===== config.mk =====
export PLATFORM = ihp-sg13g2
export DESIGN_NAME = sseg_scan_mux_flat
export DESIGN_NICKNAME = d
export VERILOG_FILES = /design/src/rtl/sseg_pkg.sv /design/src/rtl/sseg_scan_mux_if.sv /design/src/rtl/sseg_decoder.sv /design/src/rtl/sseg_scan_mux.sv /design/src/flat_wrapper.sv
export SDC_FILE = /design/constraint.sdc
export NUM_CORES = 1
export LEC_CHECK = 0
export ABC_CLOCK_PERIOD_IN_PS = 1810
export BUFFER_PORTS_ARGS = -buffer_cell sg13g2_buf_4
export CAP_MARGIN = 20
export CORE_UTILIZATION = 51
export CTS_CLUSTER_DIAMETER = 120
export DETAILED_ROUTE_END_ITERATION = 6
export GPL_ROUTABILITY_DRIVEN = 0
export PLACE_DENSITY = 0.83
export SKIP_LAST_GASP = 1
export SYNTH_ARGS = -nofsm -noshare
export SYNTH_HDL_FRONTEND = slang
export SYNTH_HIERARCHICAL = 1
export SYNTH_SLANG_ARGS = --single-unit

===== constraint.sdc =====
create_clock -name clk -period 1.81 [get_ports clk]
set_clock_uncertainty 0.1 [all_clocks]
set_input_delay 0.181 -clock clk [delete_from_list [all_inputs] [get_ports clk]]
set_output_delay 0.181 -clock clk [all_outputs]
set_load 0.02 [all_outputs]

===== src/rtl/sseg_pkg.sv =====
// rtl/sseg_pkg.sv - shared constants and segment decode for the scan multiplexer
package sseg_pkg;

    // Supported digit counts
    localparam int MIN_DIGITS = 1;
    localparam int MAX_DIGITS = 8;

    // All segments off (active-low pins)
    localparam logic [6:0] SEG_BLANK = 7'h7F;

    // Active-low a..g pattern for a nibble; A-F only shown in hex mode
    function automatic logic [6:0] hex_to_seg(input logic [3:0] nibble, input logic hex_mode);
        logic [6:0] s;
        case (nibble)
            4'h0: s = 7'h01;
            4'h1: s = 7'h4F;
            4'h2: s = 7'h12;
            4'h3: s = 7'h06;
            4'h4: s = 7'h4C;
            4'h5: s = 7'h24;
            4'h6: s = 7'h20;
            4'h7: s = 7'h0F;
            4'h8: s = 7'h00;
            4'h9: s = 7'h04;
            4'hA: s = hex_mode ? 7'h08 : SEG_BLANK;
            4'hB: s = hex_mode ? 7'h60 : SEG_BLANK;
            4'hC: s = hex_mode ? 7'h31 : SEG_BLANK;
            4'hD: s = hex_mode ? 7'h42 : SEG_BLANK;
            4'hE: s = hex_mode ? 7'h30 : SEG_BLANK;
            default: s = hex_mode ? 7'h38 : SEG_BLANK;
        endcase
        return s;
    endfunction

endpackage


===== src/rtl/sseg_scan_mux_if.sv =====
// rtl/sseg_scan_mux_if.sv - display value load handshake between datapath and driver
interface sseg_scan_mux_if #(
    parameter int N_DIGITS = 4
);
    logic [4*N_DIGITS-1:0] digits_in;
    logic [N_DIGITS-1:0]   dp_in;
    logic                  load;
    logic                  load_ack;

    // Datapath side: offers a new value, sees when it reaches the display
    modport master (
        output digits_in,
        output dp_in,
        output load,
        input  load_ack
    );

    // Driver side
    modport slave (
        input  digits_in,
        input  dp_in,
        input  load,
        output load_ack
    );
endinterface


===== src/rtl/sseg_decoder.sv =====
// rtl/sseg_decoder.sv - combinational nibble to active-low segment decoder
module sseg_decoder
    import sseg_pkg::*;
(
    input  logic [3:0] nibble,
    input  logic       hex_mode,
    input  logic       blank,
    output logic [6:0] seg
);

    // Blanking overrides the decoded glyph
    always_comb begin
        seg = blank ? SEG_BLANK : hex_to_seg(nibble, hex_mode);
    end

endmodule


===== src/rtl/sseg_scan_mux.sv =====
// rtl/sseg_scan_mux.sv - time-multiplexed common-anode 7-segment driver with tear-free updates
module sseg_scan_mux
    import sseg_pkg::*;
#(
    parameter int N_DIGITS    = 4,
    parameter int REFRESH_DIV = 2**16,
    parameter int BRIGHT_W    = 3
) (
    input  logic                clk,
    input  logic                rst,
    sseg_scan_mux_if.slave      bus,
    input  logic                hex_mode,
    input  logic                lz_blank,
    input  logic [BRIGHT_W-1:0] brightness,
    output logic [6:0]          seg,
    output logic                dp,
    output logic [N_DIGITS-1:0] an,
    output logic                frame_start
);

    localparam int PW = (REFRESH_DIV > 1) ? $clog2(REFRESH_DIV) : 1;
    localparam int IW = (N_DIGITS > 1) ? $clog2(N_DIGITS) : 1;
    localparam logic [PW-1:0] PRESC_MAX = PW'(REFRESH_DIV - 1);
    localparam logic [IW-1:0] IDX_MAX   = IW'(N_DIGITS - 1);

    logic [PW-1:0]         presc;
    logic [IW-1:0]         idx;
    logic                  tick;
    logic                  boundary;

    logic [4*N_DIGITS-1:0] staging_digits;
    logic [N_DIGITS-1:0]   staging_dp;
    logic [4*N_DIGITS-1:0] shadow_digits;
    logic [N_DIGITS-1:0]   shadow_dp;
    logic                  pending;
    logic                  load_ack_r;

    logic [N_DIGITS-1:0]   lz_vec;
    logic                  upper_zero;
    logic [3:0]            cur_nib;
    logic                  cur_dp;
    logic                  cur_lz;
    logic [6:0]            seg_next;
    logic [N_DIGITS-1:0]   an_next;
    logic [BRIGHT_W-1:0]   ph;

    assign tick     = (presc == PRESC_MAX);
    assign boundary = tick && (idx == IDX_MAX);
    assign ph       = presc[BRIGHT_W-1:0];
    assign bus.load_ack = load_ack_r;

    // Slot prescaler and digit index; index steps once per slot
    always_ff @(posedge clk or posedge rst) begin
        if (rst) begin
            presc <= '0;
            idx   <= '0;
        end else begin
            presc <= tick ? '0 : presc + 1'b1;
            if (tick) begin
                idx <= (idx == IDX_MAX) ? '0 : idx + 1'b1;
            end
        end
    end

    // Double buffer: loads land in staging, shadow only changes at the frame boundary
    always_ff @(posedge clk or posedge rst) begin
        if (rst) begin
            staging_digits <= '0;
            staging_dp     <= '0;
            shadow_digits  <= '0;
            shadow_dp      <= '0;
            pending        <= 1'b0;
            load_ack_r     <= 1'b0;
        end else if (boundary) begin
            // A load on the boundary itself bypasses staging so it is not deferred a frame
            if (bus.load) begin
                shadow_digits  <= bus.digits_in;
                shadow_dp      <= bus.dp_in;
                staging_digits <= bus.digits_in;
                staging_dp     <= bus.dp_in;
            end else if (pending) begin
                shadow_digits <= staging_digits;
                shadow_dp     <= staging_dp;
            end
            pending    <= 1'b0;
            load_ack_r <= bus.load || pending;
        end else begin
            load_ack_r <= 1'b0;
            if (bus.load) begin
                staging_digits <= bus.digits_in;
                staging_dp     <= bus.dp_in;
                pending        <= 1'b1;
            end
        end
    end

    // Leading-zero map and selection of the active digit from the shadow copy
    always_comb begin
        upper_zero = 1'b1;
        lz_vec     = '0;
        cur_nib    = 4'h0;
        cur_dp     = 1'b0;
        cur_lz     = 1'b0;
        for (int i = N_DIGITS - 1; i >= 0; i--) begin
            upper_zero = upper_zero && (shadow_digits[4*i +: 4] == 4'h0);
            lz_vec[i]  = (i != 0) && upper_zero;
        end
        for (int i = 0; i < N_DIGITS; i++) begin
            if (idx == IW'(i)) begin
                cur_nib = shadow_digits[4*i +: 4];
                cur_dp  = shadow_dp[i];
                cur_lz  = lz_vec[i];
            end
        end
    end

    sseg_decoder u_decoder (
        .nibble   (cur_nib),
        .hex_mode (hex_mode),
        .blank    (lz_blank && cur_lz),
        .seg      (seg_next)
    );

    // PWM gates only the anode; segments keep tracking the slot
    always_comb begin
        an_next = (ph < brightness) ? ~(N_DIGITS'(1) << idx) : '1;
    end

    // Registered pin drivers and frame marker
    always_ff @(posedge clk or posedge rst) begin
        if (rst) begin
            seg         <= SEG_BLANK;
            dp          <= 1'b1;
            an          <= '1;
            frame_start <= 1'b0;
        end else begin
            seg         <= seg_next;
            dp          <= ~cur_dp;
            an          <= an_next;
            frame_start <= boundary;
        end
    end

endmodule


===== src/flat_wrapper.sv =====
// flat-port wrapper written by rule: the top's interface ports become plain ports
module sseg_scan_mux_flat import sseg_pkg::*;
#(
    parameter int N_DIGITS    = 4,
    parameter int REFRESH_DIV = 2**16,
    parameter int BRIGHT_W    = 3
)
  (clk, rst, hex_mode, lz_blank, brightness, seg, dp, an, frame_start, bus_digits_in, bus_dp_in, bus_load, bus_load_ack);
  sseg_scan_mux_if #(.N_DIGITS(N_DIGITS)) bus_i ();
  input  logic clk;
  input  logic rst;
  input  logic hex_mode;
  input  logic lz_blank;
  input  logic [BRIGHT_W-1:0] brightness;
  output logic [6:0] seg;
  output logic dp;
  output logic [N_DIGITS-1:0] an;
  output logic frame_start;
  input wire logic [$bits(bus_i.digits_in)-1:0] bus_digits_in;
  input wire logic [$bits(bus_i.dp_in)-1:0] bus_dp_in;
  input wire logic [$bits(bus_i.load)-1:0] bus_load;
  output wire logic [$bits(bus_i.load_ack)-1:0] bus_load_ack;
  assign bus_i.digits_in = bus_digits_in;
  assign bus_i.dp_in = bus_dp_in;
  assign bus_i.load = bus_load;
  assign bus_load_ack = bus_i.load_ack;
  sseg_scan_mux #(.N_DIGITS(N_DIGITS), .REFRESH_DIV(REFRESH_DIV), .BRIGHT_W(BRIGHT_W)) u_core (.clk(clk), .rst(rst), .bus(bus_i), .hex_mode(hex_mode), .lz_blank(lz_blank), .brightness(brightness), .seg(seg), .dp(dp), .an(an), .frame_start(frame_start));
endmodule

Yosys cells after proc, flatten, opt, wreduce, memory -nomap -nowiden
Cells that the tools add are included.
- register bits after elaboration: 73
- input port bits: 28
- output and inout bits: 14
- word-level logic and storage cells: 78
- add/subtract/negate cells: 2
- magnitude comparators: 1
- equality and inequality tests: 18
- shifts and indexed selects: 1
- multiplexer cells: 29
- bitwise operators: 2
- reduce and logical (&&, ||, !) cells: 13
- operators with widths (kind ; count):
    7-bit one-hot mux with 15 select lines ; 1
    16-bit two-way mux ; 3
    7-bit two-way mux ; 5
    4-bit == test (second input constant) ; 7
    4-bit two-way mux ; 7
    16-bit by 1-bit adder with 16-bit output (second input constant) ; 1
    16-bit == test (second input constant) ; 1
    4-bit by 3-bit == test with 1-bit output (second input constant) ; 4
    4-bit logical NOT ; 4
    1-bit two-way mux ; 10
    4-bit by 2-bit == test with 1-bit output (second input constant) ; 2
    6-bit two-way mux ; 1
    5-bit two-way mux ; 1
    2-bit == test (second input constant) ; 2
    4-bit by 1-bit == test with 1-bit output (second input constant) ; 1
    1-bit logical AND ; 4
    4-bit NOT ; 1
    2-bit nonzero test ; 2
    1-bit by 2-bit << shifter with 4-bit output (first input constant) ; 1
    3-bit < comparator ; 1
    2-bit by 1-bit adder with 2-bit output (second input constant) ; 1
    2-bit by 1-bit == test with 1-bit output (second input constant) ; 1
    2-bit logical NOT ; 1
    2-bit two-way mux ; 1
    other kinds (3) ; 3

Depth between registers and ports, before layout
Gate-level depths: netlist of the first run.
- depth in word-level cells: 8
- gate-level depth with buffers: 8
- depth with buffers taken out: 7

Hierarchy
Netlist of the first run, hierarchy kept.
- by module, submodules not included (module ; instances ; cells each ; area an instance (um2) ; seq. area each (um2)):
    sseg_scan_mux ; 1 ; 210 ; 5352.4 ; 3576.2
    sseg_decoder ; 1 ; 51 ; 500.7 ; 0.0

Least setup slack after synthesis of the first run
No wires, ideal clock.
- path type: reg-to-reg
- start point: reg u_core.idx[0]
- end point: reg u_core.seg[5]
- library setup time: 0.115 ns
- arrival: 1.240 ns
- data required time: 1.595 ns
- setup slack: 0.355 ns
- cell stages (with the launch flop): 9
- buffers on the path: 2
- period minus slack after synthesis: 1.455 ns
- path through: dfrbpq_1 -> buf_1 -> mux4_1 -> buf_8 -> nor2b_2 -> a21o_1 -> a221oi_1 -> or2_1 -> inv_1
- cells in the longest elaborated chain, start to end: 8
- elaborated cells between the ends (all ways): 29
- those cells by class: 17 x eq/ne; 9 x mux; 3 x reduce/logical
- ends and longest elaborated chain (item ; RTL line ; text):
    from (decl) ; sseg_scan_mux.sv:27 ; logic [IW-1:0] idx;
    from (signal assigned) ; sseg_scan_mux.sv:60 ; idx <= (idx == IDX_MAX) ? '0 : idx + 1'b1;
    2-bit logical NOT ; sseg_scan_mux.sv:109 ; if (idx == IW'(i)) begin
    4-bit two-way mux (3 in a row) ; sseg_scan_mux.sv:109 ;
    4-bit two-way mux * ; sseg_scan_mux.sv:109 ;
    via u_core.cur_nib[0] ; sseg_scan_mux.sv:40 ; logic [3:0] cur_nib;
    4-bit == test, or another cell as far along ; sseg_pkg.sv:14 ; case (nibble)
    7-bit one-hot mux with 15 select lines * ; sseg_pkg.sv:14 ;
    7-bit two-way mux * ; sseg_decoder.sv:13 ; seg = blank ? SEG_BLANK : hex_to_seg(nibble, hex_mode);
    via u_core.seg_next[5] ; sseg_scan_mux.sv:43 ; logic [6:0] seg_next;
    to (signal assigned) ; sseg_scan_mux.sv:137 ; seg <= seg_next;
    to (decl) ; sseg_scan_mux.sv:15 ; output logic [6:0] seg,
The timed path passes the listed nets; every way through them passes the cells marked *.
A chain may end at the register's enable or synchronous reset.

Final worst setup path of the first run
- start point: reg u_core.idx[0]
- end point: reg u_core.seg[1]
The elaborated chain is that of the path after synthesis.

==> results.cfg, run 1 <==
[synth]
yosysSeqAreaShare = 0.6110
ys_types = 28
syn_area_per_cell_um2 = 22.43
post_synth_inst_count = 261
syn_area_mm2 = 0.005853
synth_warnings = 5
synthesis.nets = 289
synth-seq-cells = 73

[cells_and_area]
area_growth_syn_to_layout_pct = 23.90
final_nets = 383
nFillCells = 485
mostFrequentLayoutCell = dfrbpq_1
antenna_cells = 0
multi_input_area_mm2 = 0.001967
utilization = 0.6668
layout.cells.non_filler = 360
drive_gt1_frac = 0.1667
final_area_mm2 = 0.007252
regArea_mm2 = 0.003576
layout_common_cells = 73 x dfrbpq_1, 42 x buf_4, 40 x mux2_1

[worst_setup_path]
path_class = flip-flop to flip-flop
r2r_slack_ns = 0.23
r2r-start = u_core/idx[0]
worstPathRequired_ns = 1.92
cpMostUsedCell = nor2_1
cp_slowest_cell = mux4_1
critPathCapture = u_core/seg[1]
cp-end-kind = flip-flop
regToRegEndpoint = u_core/seg[1]
worstPathCellList = mux4_1 -> buf_2 -> nor2_1 -> nor2_1 -> a22oi_1 -> nand2_1 -> inv_1
crit_arrival_ns = 1.69
max_stage_delay_ns = 0.39
reg2reg_depth = 7
startpoint = u_core/idx[0]
cp-start-kind = flip-flop
critPathMaxFanout = 8

[timing]
drv_fanout = 1
setup_slack_ns = 0.2329
whs_ns = 0.03898
hold_violations = 0
layout_min_cycle_time_ns = 1.577
setup_viol = 0
maxSlewViolCount = 0
timing.final.crit_share = 0.8714
clock.fmax_ghz = 0.6341
rsz0062_at_grt = false
max_slew_margin = 0.8808
fin_setup_tns_ns = 0
worst_pin_slew_ns = 0.2989

[place]
dpl.hpwl_mm = 6.423
placed_cell_area_mm2 = 0.006479
io_buffer_count = 41
pre_cts_slack_ns = 0.2823
dp.cells = 315

[power_and_ir_drop]
pwr-share-clk = 0.318
switchingPower_mw = 0.4756
switching_share = 0.1390
combPwrFrac = 0.041
p_total_mw = 3.423
leakagePower_nw = 285.5
vdd_drop_max_mv = 3.707
intPower_mw = 2.947
power_frac_seq = 0.641
powerDensity_mw_per_mm2 = 472.0

[floorplan]
dieArea_mm2 = 0.02020
taps = 0
core_area_mm2 = 0.01088
fp.dieW_um = 142.1
die_h_um = 142.1
initial_core_util = 0.5382
rows = 27
io_pins = 42

[clock_network]
cts.reportedPaths.clkPinSlew_ns = 0.03
clock_latency_ns = 0.33
cts_tree = built
cts-resized-gates = 0
cts_buffer_depth = 2
cts_made_buffers = 17
cts_sinks = 73
postCtsHoldBufs = 21
cts_root_buffer = buf_4
postCtsSetupRepairBufs = 0
htreeDepth = 4

[global_routing]
grt_pass1_wl_mm = 14.29
grt_max_degree = 17
metal3_usage = 0.1035
metal4_usage = 0
top_usage_layer = Metal2
grt_use_total = 0.06435
use_metal2 = 0.1601
grt_overflow_total = 0
grt_antenna_before_repair = 0
grt_pass1_vias = 2242

[route]
dr_wl_metal4_um = 217
dr_wl_metal3_mm = 3.878
avgViaCountPerCell = 5.919
drc_errors = 0
vias = 2131
drtIter0Drc = 144
firstDrtPassIters = 4
routed_wl_mm = 8.825
metal2_length_mm = 4.730
ant_nets = 0
wl_per_cell_um = 24.51

[run_status]
status = complete, but fails checks
violations = max-fanout violations

[worst_hold_path]
hold_class = input pin to flip-flop
whs_path_depth = 5

[job]
drv_cap = 0
==> synth_stat cells <==
cell type / instances / share of area
nand3_1: 7 / 0.011
nand2b_1: 5 / 0.0077
a22oi_1: 4 / 0.0074
nor2_1: 10 / 0.012
o21ai_1: 10 / 0.015
and2_1: 4 / 0.0062
inv_1: 29 / 0.027
nand4_1: 2 / 0.0037
a21o_1: 2 / 0.0043
nand2_1: 12 / 0.015
a21oi_1: 6 / 0.0093
xnor2_1: 13 / 0.032
buf_8: 2 / 0.0081
xor2_1: 5 / 0.012
and3_1: 2 / 0.0043
mux2_1: 40 / 0.12
nor2b_2: 1 / 0.0022
buf_2: 2 / 0.0031
or2_1: 1 / 0.0015
mux4_1: 5 / 0.033
a221oi_1: 2 / 0.0050
nor4_1: 3 / 0.0056
buf_4: 4 / 0.0099
and4_1: 4 / 0.0099
nor3_1: 5 / 0.0077
nor2b_1: 4 / 0.0062
buf_1: 4 / 0.0050
dfrbpq_1: 73 / 0.61
==> worst min-delay path by stage <==
stage	start	endpoint	slack, ns
after global placement	u_core/presc[15]	u_core/presc[15]	0.17
after global routing	hex_mode	u_core/seg[1]	0.02
after detailed placement	u_core/presc[12]	u_core/presc[12]	0.17
after CTS	hex_mode	u_core/seg[1]	0.02
final	hex_mode	u_core/seg[1]	0.04
after floorplan	u_core/presc[9]	u_core/presc[9]	0.16
==> cells by family after synthesis <==
group | count (synthesis) | synth area share
AO/OA/AOI/OAI | 24 | 0.04151
buffers and inverters | 41 | 0.05301
multiplexers | 45 | 0.1565
flip-flops | 73 | 0.6110
XOR/XNOR | 18 | 0.04464
AND/OR/NAND/NOR | 60 | 0.09331
==> final cells by class <==
class / instances / share of cell area
clock buffers: 17 / 0.05404
clock inverters: 7 / 0.005254
inverters: 29 / 0.02177
multi-input cells: 147 / 0.2712
flip-flops and latches: 73 / 0.4931
repair buffers: 87 / 0.1546
==> power groups by stage <==
stage                     combinational (mW)  sequential (mW)  clock [mW]
after floorplan                       0.0583             2.22           0
after global placement                 0.110             2.21           0
after detailed placement               0.112             2.21           0
after CTS                              0.142             2.19        1.11
after global routing                   0.154             2.19        1.18
final                                  0.142             2.19        1.09
==> per-layer routing <==
| metal | up-vias | part of all wire |
|---|---|---|
| Metal5 | - | 0 |
| Metal4 | 0 | 0.025 |
| Metal3 | 44 | 0.44 |
| Metal2 | 937 | 0.54 |
| Metal1 | 1150 | - |
==> worst max-delay path, delay by kind of cell (launching register included) <==
| family | cells | cell delay (ns) |
|---|---|---|
| compound gates | 1 | 0.11 |
| mux | 1 | 0.39 |
| flops | 1 | 0.37 |
| buf+inv | 2 | 0.17 |
| simple gates | 3 | 0.31 |
==> state kept, by name (all words and copies together) (netlist names) <==
signal,flops
u_core/shadow_dp,4
u_core/staging_digits,16
u_core/shadow_digits,16
u_core/staging_dp,4
u_core/pending,1
u_core/seg,7
u_core/presc,16
u_core/frame_start,1
u_core/dp,1
u_core/bus.load_ack,1
u_core/idx,2
u_core/an,4
Note: power is estimated with default switching activity, not from simulation.
==> run 2: changes to the inputs <==
--- a/config.mk
+++ b/config.mk
@@ -10,3 +10,4 @@
 export CAP_MARGIN = 20
-export CORE_UTILIZATION = 51
+export CORE_MARGIN = 22
+export CORE_UTILIZATION = 49
 export CTS_CLUSTER_DIAMETER = 120
@@ -14,3 +15,3 @@
 export GPL_ROUTABILITY_DRIVEN = 0
-export PLACE_DENSITY = 0.83
+export PLACE_DENSITY = 0.8
 export SKIP_LAST_GASP = 1
--- a/constraint.sdc
+++ b/constraint.sdc
@@ -4,2 +4,2 @@
 set_output_delay 0.181 -clock clk [all_outputs]
-set_load 0.02 [all_outputs]
+set_load 0.1 [all_outputs]
==> run 2 against run 1 <==
The run still ends with max-fanout violations unresolved; design area rose by 0.30%; critical endpoint is now u_core/seg[5]; critical path depth fell by 1; cell count rose by 0.83%; global-route usage fell by 0.88 points; sequential power barely moved; wire length rose by 1.8%; register-to-register slack improved by 0.14 ns; clock power barely moved; worst setup slack improved by 0.14 ns; core utilization fell by 3.6 points.
==> results.cfg, run 2 (synthesized netlist as in run 1, its figures left out) <==
[global_routing]
grt_max_degree = 17
grt_pass1_wl_mm = 14.42
grt_antenna_before_repair = 0
grt_pass1_vias = 2330
grt_use_total = 0.05556
grt_overflow_total = 0

[timing]
whs_ns = 0.01493
timing.final.crit_share = 0.7922
fin_setup_tns_ns = 0
clock.fmax_ghz = 0.6974
drv_fanout = 1
setup_viol = 0
rsz0062_at_grt = false
hold_violations = 0
maxSlewViolCount = 0
setup_slack_ns = 0.3761
max_slew_margin = 0.9015
layout_min_cycle_time_ns = 1.434
worst_pin_slew_ns = 0.2469

[cells_and_area]
mostFrequentLayoutCell = dfrbpq_1
antenna_cells = 0
area_growth_syn_to_layout_pct = 24.27
final_nets = 386
drive_gt1_frac = 0.1653
layout_common_cells = 73 x dfrbpq_1, 42 x buf_4, 40 x mux2_1
nFillCells = 552
reg_top3 = u_core/presc x16, u_core/shadow_digits x16, u_core/staging_digits x16

[run_status]
status = complete, but fails checks
violations = max-fanout violations

[worst_hold_path]
hold_class = input pin to flip-flop

[floorplan]
io_pins = 42
taps = 0
rows = 28
initial_core_util = 0.5076
die_h_um = 153.3
fp.dieW_um = 153.3
core_area_mm2 = 0.01153
dieArea_mm2 = 0.02350

[clock_network]
clock_latency_ns = 0.34
htreeDepth = 4
cts_made_buffers = 17
cts_tree = built
cts_buffer_depth = 2
cts.reportedPaths.clkPinSlew_ns = 0.03
cts_root_buffer = buf_4
cts_sinks = 73

[route]
vias = 2135
firstDrtPassIters = 4
avgViaCountPerCell = 5.882
wl_per_cell_um = 24.74
drtIter0Drc = 88
ant_nets = 0
drc_errors = 0
routed_wl_mm = 8.982

[place]
io_buffer_count = 41
pre_cts_slack_ns = 0.3855
dpl.hpwl_mm = 6.895

[worst_setup_path]
cp_slowest_cell = mux4_1
max_stage_delay_ns = 0.34
worstPathCellList = mux4_1 -> buf_1 -> a21o_1 -> a221oi_1 -> or2_1 -> inv_1
cp-start-kind = flip-flop
worstPathRequired_ns = 1.94
crit_arrival_ns = 1.56
cp-end-kind = flip-flop
path_class = flip-flop to flip-flop
critPathMaxFanout = 7

[power_and_ir_drop]
leakagePower_nw = 324.2
vdd_drop_max_mv = 3.157
powerDensity_mw_per_mm2 = 472.6

[job]
drv_cap = 0
## run 2: cell count changes in the layout (fill, tap and decap cells not counted)
cell / before / now
buf_1: 24 / 27
## run 2: final cells by class
cell class              count  area, um2  area share
inverters                  29      157.9     0.02170
clock inverters             7      38.10    0.005238
repair buffers             90       1143      0.1571
flip-flops and latches     73       3576      0.4916
clock buffers              17      391.9     0.05388
multi-input cells         147       1967      0.2704
## run 2: worst paths after layout
path / from / cells after the start / end / slack [ns]
max: u_core/idx[0] / 6 / u_core/seg[5] / 0.38
min: bus_load / 2 / u_core/staging_digits[3] / 0.01
max reg2reg: u_core/idx[0] / 6 / u_core/seg[5] / 0.38
min reg2reg: u_core/presc[3] / 1 / u_core/presc[3] / 0.18
max in group asynchronous: rst / 4 / u_core/staging_digits[11] / 1.03
min in group asynchronous: rst / 2 / u_core/shadow_digits[5] / 0.06
## run 2: worst max-delay path, delay by kind of cell, from the launching register on
family,cells,cell delay (ns)
AND/OR/NAND/NOR,1,0.10
multiplexers,1,0.34
buffers and inverters,2,0.18
AO/OA/AOI/OAI,2,0.28
flip-flops,1,0.33
## run 2: per-layer routing
metal,track usage,wire [um],part of all wire
Metal2,0.1308,4640,0.52
Metal3,0.09261,4119,0.46
Metal4,0.003508,222,0.025
Metal5,0,0,0
## run 2: through the flow
step | instances | cell area [um2] | utilization | power, mW
after detailed placement | 318 | 6501 | 0.5637 | 2.331
after CTS | 363 | 7274 | 0.6307 | 3.454
after floorplan | 261 | 5853 | - | 2.276
after global routing | 363 | 7274 | 0.6307 | 3.530
after global placement | 318 | 6501 | 0.5637 | 2.327
final | 363 | 7274 | 0.6307 | 3.438
## run 2: timing repair
item / CTS / global route
endpoints found under the hold margin: 21 / 0
setup buffers: 0 / 0
gates resized for setup: 0 / 0
hold buffers: 21 / 0
## run 2: power breakdown
group	total, mW	switching, mW	internal, mW
Sequential	2.19	0.00754	2.19
Clock	1.10	0.422	0.677
Combinational	0.145	0.0586	0.0861
Total	3.44	0.488	2.95
==> run 3: changes to the inputs <==
ABC_CLOCK_PERIOD_IN_PS = 1200   (was 1810)
clock period = 1.2 ns   (was 1.81 ns; I/O delays follow)
==> run 3 against run 2 <==
The flow finishes with violations (max-fanout violations, negative setup slack); first-iteration DRC count grew 98%; flip-flop and latch count stayed put; global-route usage grew 0.18 points; design area is 8.1% higher; combinational power increased by 64%; critical path depth increased by 2; hold slack is essentially flat; largest power group unchanged; highest routed layer unchanged.
==> results.cfg, run 3 (synthesized netlist as in run 1, its figures left out) <==
[run_status]
status = complete, but fails checks
violations = max-fanout violations, negative setup slack

[floorplan]
initial_core_util = 0.5076
taps = 0
rows = 28
io_pins = 42
fp.dieW_um = 153.3
dieArea_mm2 = 0.02350
core_area_mm2 = 0.01153
die_h_um = 153.3

[timing]
worst_pin_slew_ns = 0.2690
layout_min_cycle_time_ns = 1.304
max_slew_margin = 0.8927
maxSlewViolCount = 0
setup_viol = 25
setup_slack_ns = -0.1038
whs_ns = 0.01465
timing.final.crit_share = 1.086
clock.fmax_ghz = 0.7670
fin_setup_tns_ns = -0.5339
drv_fanout = 1
hold_violations = 0
rsz0062_at_grt = true

[clock_network]
clock_latency_ns = 0.33
cts_made_buffers = 17
cts_sinks = 73
htreeDepth = 4
cts_tree = built
cts_root_buffer = buf_4
cts_buffer_depth = 2
cts.reportedPaths.clkPinSlew_ns = 0.03

[cells_and_area]
reg_top3 = u_core/presc x16, u_core/shadow_digits x16, u_core/staging_digits x16
antenna_cells = 0
utilization = 0.6817
area_growth_syn_to_layout_pct = 34.32
drive_gt1_frac = 0.2334
mostFrequentLayoutCell = dfrbpq_1
final_nets = 430
nFillCells = 458
layout_common_cells = 68 x dfrbpq_1, 47 x buf_4, 46 x buf_1
final_area_mm2 = 0.007862

[place]
io_buffer_count = 41
dpl.hpwl_mm = 6.773
placed_cell_area_mm2 = 0.006728

[route]
dr_wl_metal4_um = 333
ant_nets = 0
drtIter0Drc = 174
dr_wl_metal3_mm = 3.981
drc_errors = 0
wl_per_cell_um = 23.43
avgViaCountPerCell = 5.759
firstDrtPassIters = 4
vias = 2344
routed_wl_mm = 9.535
metal2_length_mm = 5.221

[worst_setup_path]
worstPathRequired_ns = 1.32
cp-end-kind = flip-flop
crit_arrival_ns = 1.42
critPathMaxFanout = 6
reg2reg_depth = 8
cp-start-kind = flip-flop
path_class = flip-flop to flip-flop

[job]
drv_cap = 0

[global_routing]
grt_pass1_vias = 2445
grt_use_total = 0.05734
grt_antenna_before_repair = 0
grt_max_degree = 17
grt_pass1_wl_mm = 15.11
grt_overflow_total = 0

[power_and_ir_drop]
powerDensity_mw_per_mm2 = 659.8
leakagePower_nw = 309.9
vdd_drop_max_mv = 5.680

[worst_hold_path]
whs_path_depth = 4
hold_class = input pin to flip-flop
==> run 3: cell count changes in the layout (fill, tap and decap cells not counted), sizes merged <==
cell	change
dlygate4sd3	+6
buf	+38
==> run 3: per-layer routing <==
metal / up-vias / track usage / share of wire
Metal1: 1237 / - / -
Metal2: 1058 / 0.1460 / 0.55
Metal3: 49 / 0.08727 / 0.42
Metal4: 0 / 0.003508 / 0.035
Metal5: - / 0 / 0
==> run 3: layout make-up <==
type / instances / area, um2 / share of cell area
Sequential cell: 73 / 3585 / 0.4560
Multi-Input combinational cell: 147 / 1999 / 0.2543
Timing Repair Buffer: 134 / 1680 / 0.2137
Clock buffer: 17 / 391.9 / 0.04985
Inverter: 29 / 166.9 / 0.02123
Clock inverter: 7 / 38.10 / 0.004847
==> run 3: report_power, final <==
| group | switching (mW) | total, mW | internal (mW) |
|---|---|---|---|
| registers | 0.0118 | 3.31 | 3.30 |
| logic | 0.0895 | 0.238 | 0.149 |
| clock network | 0.617 | 1.64 | 1.02 |
==> run 3: worst paths after layout <==
| path | from | to | slack (ns) |
|---|---|---|---|
| max in group asynchronous | rst | u_core/seg[4] | 0.32 |
| hold / removal | brightness[2] | u_core/an[1] | 0.01 |
| setup / recovery | u_core/idx[0] | u_core/seg[5] | -0.10 |
| min in group asynchronous | rst | u_core/shadow_digits[11] | 0.35 |
| setup reg to reg | u_core/idx[0] | u_core/seg[5] | -0.10 |
| hold reg to reg | u_core/presc[9] | u_core/presc[9] | 0.19 |
==> run 3: worst max-delay path: stages, from the launching register on <==
cell,delay [ns]
dfrbpq_2,0.25
buf_8,0.10
mux4_1,0.24
buf_1,0.11
and2_1,0.10
nor2_1,0.08
a221oi_1,0.06
or2_1,0.13
inv_1,0.03
==> run 3: stage by stage <==
step / worst slack, ns / std cells / power (mW)
after floorplan: -0.06893 / 261 / 3.430
after global placement: -0.005216 / 339 / 3.514
after detailed placement: -0.04331 / 339 / 3.517
after CTS: -0.02047 / 397 / 5.223
after global routing: -0.1312 / 407 / 5.330
final: -0.1038 / 407 / 5.188
==> run 3: repair_timing <==
item	in CTS	in global routing
gates resized for setup	12	11
cloned	0	0
pin swaps	5	14
endpoints found under the hold margin	32	0
setup buffers	7	10
hold buffers	27	0
setup endpoints to repair	26	30
